<file path="src/rtl/wash_program_scheduler.sv">
// wash_program_scheduler: latches a wash program and times its wash/spin phases on a prescaled tick
module wash_program_scheduler #(
    parameter int CLK_DIV     = 1000,
    parameter int TW          = 8,
    parameter int WASH_NORMAL = 40,
    parameter int SPIN_NORMAL = 10,
    parameter int WASH_QUICK  = 15,
    parameter int SPIN_QUICK  = 5,
    parameter int WASH_HEAVY  = 60,
    parameter int SPIN_HEAVY  = 20
) (
    input  logic          clk,
    input  logic          reset,
    input  logic          start,
    input  logic [1:0]    prog_sel,
    input  logic          abort,
    input  logic          pause,
    input  logic          cycle_active,
    input  logic          spin_active,
    output logic          cycle_timeout,
    output logic          spin_timeout,
    output logic          busy,
    output logic          prog_done,
    output logic          fault,
    output logic [2:0]    phase,
    output logic [TW-1:0] remaining
);
    localparam int PW = $clog2(CLK_DIV);
    typedef enum logic [2:0] {
        IDLE      = 3'd0,
        WASH_WAIT = 3'd1,
        WASH_RUN  = 3'd2,
        SPIN_WAIT = 3'd3,
        SPIN_RUN  = 3'd4,
        DONE      = 3'd5
    } state_t;
    state_t        state;
    logic [PW-1:0] presc;
    logic [1:0]    prog_q;
    logic [TW-1:0] wash_dur, spin_dur;
    logic          tick, run_act;
    // a zero-length phase still lasts one tick so every phase ends with a pulse
    function automatic logic [TW-1:0] clamp(input int d);
        return d == 0 ? TW'(1) : TW'(d);
    endfunction
    always_comb begin
        wash_dur = prog_q == 2'd1 ? clamp(WASH_QUICK) : prog_q == 2'd2 ? clamp(WASH_HEAVY) : clamp(WASH_NORMAL);
        spin_dur = prog_q == 2'd1 ? clamp(SPIN_QUICK) : prog_q == 2'd2 ? clamp(SPIN_HEAVY) : clamp(SPIN_NORMAL);
    end
    assign tick    = presc == PW'(CLK_DIV - 1);
    assign run_act = state == SPIN_RUN ? spin_active : cycle_active;
    assign phase   = state;
    always_ff @(posedge clk or posedge reset) begin
        if (reset) begin
            state         <= IDLE;
            presc         <= '0;
            prog_q        <= '0;
            remaining     <= '0;
            busy          <= 1'b0;
            cycle_timeout <= 1'b0;
            spin_timeout  <= 1'b0;
            prog_done     <= 1'b0;
            fault         <= 1'b0;
        end else begin
            cycle_timeout <= 1'b0;
            spin_timeout  <= 1'b0;
            prog_done     <= 1'b0;
            fault         <= 1'b0;
            if (abort) begin
                state     <= IDLE;
                busy      <= 1'b0;
                presc     <= '0;
                remaining <= '0;
            end else begin
                case (state)
                    IDLE: begin
                        if (start && prog_sel == 2'd3) begin
                            fault <= 1'b1;
                        end else if (start) begin
                            prog_q <= prog_sel;
                            state  <= WASH_WAIT;
                            busy   <= 1'b1;
                        end
                    end
                    WASH_WAIT: begin
                        if (cycle_active) begin
                            remaining <= wash_dur;
                            presc     <= '0;
                            state     <= WASH_RUN;
                        end
                    end
                    SPIN_WAIT: begin
                        if (spin_active) begin
                            remaining <= spin_dur;
                            presc     <= '0;
                            state     <= SPIN_RUN;
                        end
                    end
                    WASH_RUN, SPIN_RUN: begin
                        if (!run_act) begin
                            fault     <= 1'b1;
                            state     <= IDLE;
                            busy      <= 1'b0;
                            presc     <= '0;
                            remaining <= '0;
                        end else if (!pause) begin
                            presc <= tick ? '0 : presc + 1'b1;
                            if (tick)
                                remaining <= remaining - 1'b1;
                            if (tick && remaining == TW'(1)) begin
                                if (state == WASH_RUN) begin
                                    cycle_timeout <= 1'b1;
                                    state         <= SPIN_WAIT;
                                end else begin
                                    spin_timeout <= 1'b1;
                                    state        <= DONE;
                                end
                            end
                        end
                    end
                    DONE: begin
                        prog_done <= 1'b1;
                        state     <= IDLE;
                        busy      <= 1'b0;
                    end
                    default: begin
                        state <= IDLE;
                        busy  <= 1'b0;
                    end
                endcase
            end
        end
    end
endmodule

</file>
<file path="config.mk">
export PLATFORM = asap7
export DESIGN_NAME = wash_program_scheduler
export DESIGN_NICKNAME = d
export VERILOG_FILES = /design/src/rtl/wash_program_scheduler.sv
export SDC_FILE = /design/constraint.sdc
export NUM_CORES = 1
export LEC_CHECK = 0
export BUFFER_PORTS_ARGS = -buffer_cell BUFx2_ASAP7_75t_R
export CORE_MARGIN = 0.75
export CORE_UTILIZATION = 58
export CORNER = TC
export DETAILED_ROUTE_END_ITERATION = 10
export PLACE_DENSITY = 0.92
export SLEW_MARGIN = 20
export SYNTH_ARGS = -nofsm -noshare
export SYNTH_HDL_FRONTEND = slang
export SYNTH_SLANG_ARGS = --single-unit
</file>
<file path="constraint.sdc">
# times in ps, capacitances in fF
create_clock -name clk -period 409 [get_ports clk]
set_input_delay 122.7 -clock clk [delete_from_list [all_inputs] [get_ports clk]]
set_output_delay 122.7 -clock clk [all_outputs]
set_load 0.5 [all_outputs]
</file>
==> results of run 1 <==
-- worst reg2reg max path, stage delays in order (launching register included) --
cell	delay, ps
DFFASRHQNx1_ASAP7_75t_R	98
BUFx3_ASAP7_75t_R	41
NAND2x1_ASAP7_75t_R	14
OA22x2_ASAP7_75t_R	27
OA211x2_ASAP7_75t_R	37
OR4x1_ASAP7_75t_R	67
OR4x1_ASAP7_75t_R	51
OAI21x1_ASAP7_75t_R	10
-- metal layers --
metal | global-route usage (%) | share of wire, %
M2 | 20.03 | 37
M3 | 19.92 | 52
M4 | 1.515 | 7.6
M5 | 2.293 | 3.1
M6 | 0 | 0
M7 | 0 | 0
-- power by group through the flow --
stage | clock, mW | sequential (mW) | combinational [mW]
floorplan | 0 | 0.101 | 0.204
global placement | 0 | 0.110 | 0.216
detailed placement | 0 | 0.111 | 0.218
CTS | 0.0343 | 0.109 | 0.219
global route | 0.0362 | 0.111 | 0.232
finish | 0.0338 | 0.109 | 0.221
-- state kept, by name, indices dropped and copies added, names as in the netlist --
register and count:
cycle_timeout 1, busy 1, prog_q 2, prog_done 1, remaining 8, spin_timeout 1
fault 1, phase 3, presc 10
-- per-stage QoR --
step	instances	power, mW
after floorplan	231	0.3051
after global placement	300	0.3264
after detailed placement	300	0.3287
after CTS	304	0.3620
after global routing	306	0.3792
final	306	0.3637
-- cell type report --
class / instances / area share (%)
well taps: 50 / 4.625
inverters: 35 / 5.273
clock inverters: 1 / 0.2313
multi-input cells: 132 / 44.31
repair buffers: 29 / 7.308
clock buffers: 3 / 0.6938
flip-flops and latches: 28 / 33.67
tie cells: 28 / 3.885
-- path summary, 6_finish.rpt --
check	startpoint	end	slack [ps]	depth (start not counted)
worst max-delay path	phase[1]$_DFFE_PP0P_	presc[6]$_DFFE_PP0P_	49	7
worst min-delay path	presc[9]$_DFFE_PP0P_	presc[9]$_DFFE_PP0P_	58	1
worst max register to register	phase[1]$_DFFE_PP0P_	presc[6]$_DFFE_PP0P_	49	7
worst min register to register	presc[9]$_DFFE_PP0P_	presc[9]$_DFFE_PP0P_	58	1
max in group asynchronous	reset	phase[2]$_DFFE_PP0P_	283	3
min in group asynchronous	reset	remaining[5]$_DFFE_PP0P_	69	2
-- cells in the mapped netlist, types with 2 or more instances --
| cell type | number |
|---|---|
| AO21x1_ASAP7_75t_R | 12 |
| NAND2x1_ASAP7_75t_R | 17 |
| BUFx2_ASAP7_75t_R | 3 |
| OA21x2_ASAP7_75t_R | 12 |
| BUFx3_ASAP7_75t_R | 2 |
| AO32x1_ASAP7_75t_R | 7 |
| AND3x1_ASAP7_75t_R | 11 |
| AOI22x1_ASAP7_75t_R | 3 |
| AND4x1_ASAP7_75t_R | 2 |
| AOI21x1_ASAP7_75t_R | 3 |
| XNOR2x2_ASAP7_75t_R | 4 |
| NOR3x1_ASAP7_75t_R | 2 |
| OA22x2_ASAP7_75t_R | 2 |
| AND2x2_ASAP7_75t_R | 11 |
| DFFASRHQNx1_ASAP7_75t_R | 28 |
| NOR2x1_ASAP7_75t_R | 7 |
| AO22x1_ASAP7_75t_R | 6 |
| OAI21x1_ASAP7_75t_R | 3 |
| OR3x1_ASAP7_75t_R | 7 |
| BUFx6f_ASAP7_75t_R | 2 |
| AND5x1_ASAP7_75t_R | 4 |
| OAI22x1_ASAP7_75t_R | 5 |
| OR4x1_ASAP7_75t_R | 5 |
| INVx1_ASAP7_75t_R | 33 |
-- kinds of logic after synthesis --
group                  after synthesis  share of synthesized area [%]
AO/OA/AOI/OAI                       56                          23.50
XOR/XNOR                             6                          3.587
buffers and inverters               43                          9.582
flip-flops                          28                          38.97
other                                1                         0.1606
AND/OR/NAND/NOR                     70                          24.20
==> impl_metrics.toml, run 1 <==
[outcome]
outcome = "completed"

[layout]
fillerInstances = 263
area.sequential_sq_um = 10.61
area_delta_synth_final_pct = 15.74
layout.cell_area.non_filler_sq_um = 31.52
finish.net_count = 266
drive_above_1_share_pct = 27.73
fin_util_pct = 68.63
multi_input_area_sq_um = 13.97
mostFrequentLayoutCell = "INVx1_ASAP7_75t_R"
commonest_cells_after_routing_fill_and_taps_aside = "33 x INVx1_ASAP7_75t_R, 28 x DFFASRHQNx1_ASAP7_75t_R, 28 x TIEHIx1_ASAP7_75t_R"
antenna-diode-count = 0

[critical_path]
cpMaxStageDelayCell = "DFFASRHQNx1_ASAP7_75t_R"
crit_path_max_fanout = 9
cp_peak_stage_delay_ps = 98
setup.worst_path.end_class = "flop"
setup.worst_path.class = "flop to flop"
critPathArrivalTime_ps = 398
path_delay_family = "simple AND/OR/NAND/NOR gates"
critical-path-top-cell-by-count = "OR4x1_ASAP7_75t_R"
startpoint_type = "flop"
required_ps = 447
cp.buffers_inverters = 1
worstPathCellList = "BUFx3 > NAND2x1 > OA22x2 > OA211x2 > OR4x1 > OR4x1 > OAI21x1"

[clock_tree]
cts_sinks = 28
post_cts.repair.setup_buffers = 0
cts_htree_levels = 1
insertion_delay_to_the_later_sink_of_the_worst_skew_pair_ps = 53
worst_setup_hold_path_clk_slew_ps = 50
tritoncts.num_buffers = 3
cts_stage_hold_buffer_count = 0
tritoncts_clock_tree = "done"
clock-root-buffer = "BUFx2_ASAP7_75t_R"
cts-resized-gates = 0
clockBufferDepth = 2

[sta]
finalCritPeriodShare_pct = 87.95
hold_violations = 0
final-max-slew-violation-count = 0
timing_worst_slew_pin_value_ps = 99.87
timing.final.setup_violations = 0
tns_ps = 0
timing.clock.skew_ps = 6.455
worst_hold_slack_after_final_layout_ps = 58.02
post-route-min-period_ps = 359.7
rsz_0062_raised_after_global_routing = "no"
post_route_worst_setup_slack_ps = 49.28
fmaxAchievable_ghz = 2.780
maxSlewHeadroom_pct = 68.79

[drt]
drt_wl_total_microns = 484
drt-initial-drc-count = 58
postRouteAntennaNets = 0
via_count = 2029
wl_per_cell_microns = 1.582
dr.pass1.iters = 3
m3_wirelength_microns = 254
post-route-drc-count = 0
vias_per_cell = 6.631
detailroute.wirelength.m4_microns = 37
wl_m2_microns = 177

[floorplan]
floorplan.initialDensity_pct = 59.30
rows = 25
floorplan.die_area_sq_um = 69.76
floorplan.core_area_sq_um = 45.93
floorplan.die.height_microns = 8.352
pin_count = 25
die_x_microns = 8.352

[logic_synthesis]
postSynthAreaPerCell_sq_um = 0.1335
netlist-cell-type-count = 37
ys_seq_elements = 28
synth_async_sr_flop_share_pct = 100.0
synthCells = 204
leading_post_synthesis_cells_by_cell_area = "DFFASRHQNx1_ASAP7_75t_R 39%, NAND2x1_ASAP7_75t_R 5.5%, INVx1_ASAP7_75t_R 5.3%, OA21x2_ASAP7_75t_R 4.5%, AO21x1_ASAP7_75t_R 3.9%"
synth.yosys.warnings = 1
post-synth-top-area-fraction_pct = 38.97
synth_seq_area_share_pct = 38.97
synth_top_flop_cell = "DFFASRHQNx1_ASAP7_75t_R"
post_synth_instance_area_sq_um = 27.24
synth_top_area_cell = "DFFASRHQNx1_ASAP7_75t_R"

[global_route]
grt_util_all_layers_pct = 9.047
via_count_of_the_first_global_routing_pass = 1914
grt_max_degree = 29
globalRoute.totalOverflow = 0
first_pass_grt_wire_length_microns = 807

[placed_design]
io_buffers = 24
dpl_cell_area_sq_um = 30.94
hpwlAfterDp_microns = 366.9
placement.setup.worst_slack_ps = 27.70
gpl.final_weighted_congestion = 0.5241

[power_and_ir_drop]
power_frac_comb_pct = 60.7
p_switching_mw = 0.1550
seq_power_share_pct = 30.0
power_switching_share_pct = 42.61
power_per_cell_area_nw_per_um2 = 11540
clock_power_share_pct = 9.3
worst_ir_drop_vdd_uv = 3141
internal_power_mw = 0.2087
power.static_leakage_nw = 21.12

[min_path]
holdCritPathClass = "flop to flop"

[run]
max-cap-violations = 0
(Power assumes the default switching activity.)
==> run 2, diff against run 1 <==
- REMOVE_ABC_BUFFERS: unset -> 1
==> run 2 against run 1 <==
Compared with the run above: via count increased by 0.44%; clock power decreased by 8.9%; highest routed layer unchanged; critical endpoint unchanged; cell area decreased by 0.51%; routed wire length increased by 2.3%.
==> impl_metrics.toml, run 2 (synthesis results as in run 1) <==
[layout]
mostFrequentLayoutCell = "INVx1_ASAP7_75t_R"
area.sequential_sq_um = 10.61
drive_above_1_share_pct = 27.17
commonest_cells_after_routing_fill_and_taps_aside = "33 x INVx1_ASAP7_75t_R, 28 x DFFASRHQNx1_ASAP7_75t_R, 28 x TIEHIx1_ASAP7_75t_R"
fillerInstances = 273
finish.net_count = 265
number_of_flip_flops_under_the_largest_register_name = 10
area_delta_synth_final_pct = 15.15
multi_input_area_sq_um = 13.97
registers.top_by_ff_count = "presc"
antenna-diode-count = 0

[drt]
drt_wl_total_microns = 495
wl_per_cell_microns = 1.628
via_count = 2038
vias_per_cell = 6.704
postRouteAntennaNets = 0
post-route-drc-count = 0
drt-initial-drc-count = 45
dr.pass1.iters = 2

[sta]
rsz_0062_raised_after_global_routing = "no"
fmaxAchievable_ghz = 2.665
timing.clock.skew_ps = 5.737
timing_worst_slew_pin_value_ps = 97.48
final-max-slew-violation-count = 0
timing.final.setup_violations = 0
worst_hold_slack_after_final_layout_ps = 58.65
maxSlewHeadroom_pct = 69.54
hold_violations = 0
tns_ps = 0
finalCritPeriodShare_pct = 91.74
post-route-min-period_ps = 375.2

[critical_path]
critPathArrivalTime_ps = 407
startpoint_type = "flop"
r2r-end = "presc[6]$_DFFE_PP0P_"
required_ps = 441
reg2reg_from = "phase[1]$_DFFE_PP0P_"
setup.worst_path.end_class = "flop"
crit_path_max_fanout = 9
setup.worst_path.class = "flop to flop"
r2r_setup_slack_ps = 34
timing.reg2reg.worst_path_depth = 7

[placed_design]
io_buffers = 24
gpl.final_weighted_congestion = 0.5327
hpwlAfterDp_microns = 367.6

[power_and_ir_drop]
power_per_cell_area_nw_per_um2 = 11470
worst_ir_drop_vdd_uv = 2570
power.static_leakage_nw = 20.84

[floorplan]
floorplan.core_area_sq_um = 45.93
rows = 25
floorplan.initialDensity_pct = 59.30
floorplan.die.height_microns = 8.352
pin_count = 25
die_x_microns = 8.352
floorplan.die_area_sq_um = 69.76

[global_route]
grt_max_degree = 29
globalRoute.totalOverflow = 0
first_pass_grt_wire_length_microns = 820
grt_util_all_layers_pct = 9.332
via_count_of_the_first_global_routing_pass = 1870

[clock_tree]
tritoncts_clock_tree = "done"
cts-resized-gates = 0
post_cts.repair.setup_buffers = 0
insertion_delay_to_the_later_sink_of_the_worst_skew_pair_ps = 52
cts_sinks = 28
tritoncts.num_buffers = 3
cts_stage_hold_buffer_count = 0
worst_setup_hold_path_clk_slew_ps = 45
clockBufferDepth = 2
cts_htree_levels = 1
clock-root-buffer = "BUFx2_ASAP7_75t_R"

[outcome]
outcome = "completed"

[min_path]
min_to = "presc[4]$_DFFE_PP0P_"
holdCritPathClass = "flop to flop"
worstHoldPathCells = 1
timing.hold.worst.start = "presc[4]$_DFFE_PP0P_"

[run]
max-cap-violations = 0
[run 2: per-stage QoR]
stage | setup WS, ps | cell area (sq um) | utilization [%] | power, mW | instances
finish | 33.79 | 31.36 | 68.29 | 0.3597 | 304
global route | 26.83 | 31.36 | 68.29 | 0.3752 | 304
CTS | 36.95 | 31.07 | 67.65 | 0.3579 | 302
detailed placement | 20.71 | 30.85 | 67.17 | 0.3283 | 299
global placement | 22.85 | 30.85 | 67.17 | 0.3249 | 299
floorplan | 49.13 | 27.47 | - | 0.2909 | 223
[run 2: worst max-delay path by stage]
| stage | slack, ps | endpoint | cells past startpoint | start |
|---|---|---|---|---|
| finish | 34 | presc[6]$_DFFE_PP0P_ | 7 | phase[1]$_DFFE_PP0P_ |
| global route | 27 | presc[9]$_DFFE_PP0P_ | 7 | phase[1]$_DFFE_PP0P_ |
| CTS | 37 | presc[9]$_DFFE_PP0P_ | 7 | phase[1]$_DFFE_PP0P_ |
| detailed placement | 21 | presc[9]$_DFFE_PP0P_ | 7 | spin_active |
| global placement | 23 | presc[9]$_DFFE_PP0P_ | 7 | spin_active |
| floorplan | 49 | presc[6]$_DFFE_PP0P_ | 6 | phase[1]$_DFFE_PP0P_ |
[run 2: area by class of cell]
class	instances	area share [%]
multi-input combinational	132	44.54
sequential	28	33.84
timing repair buffer	28	7.066
inverter	35	5.300
tap	50	4.649
tie	28	3.905
clock buffer	3	0.6973
[run 2: layer usage]
metal / wire, microns / GRT usage, %
M2: 167 / 20.32
M3: 262 / 20.20
M4: 49 / 1.636
M5: 15 / 3.185
M6: 0 / 0
M7: 0 / 0
[run 2: report_power, final]
part / leakage, nW / internal (mW) / switching (mW) / total [mW]
combinational: 16.4 / 0.119 / 0.101 / 0.220
sequential: 4.20 / 0.0806 / 0.0281 / 0.109
clock: 0.205 / 0.00773 / 0.0231 / 0.0308
[run 2: worst max-delay path: stages, from the launching register on]
cell                     delay, ps
DFFASRHQNx1_ASAP7_75t_R         98
BUFx3_ASAP7_75t_R               40
INVx8_ASAP7_75t_R                9
OR3x1_ASAP7_75t_R               36
AO21x2_ASAP7_75t_R              37
OR4x1_ASAP7_75t_R               71
OR4x1_ASAP7_75t_R               52
OAI21x1_ASAP7_75t_R             10
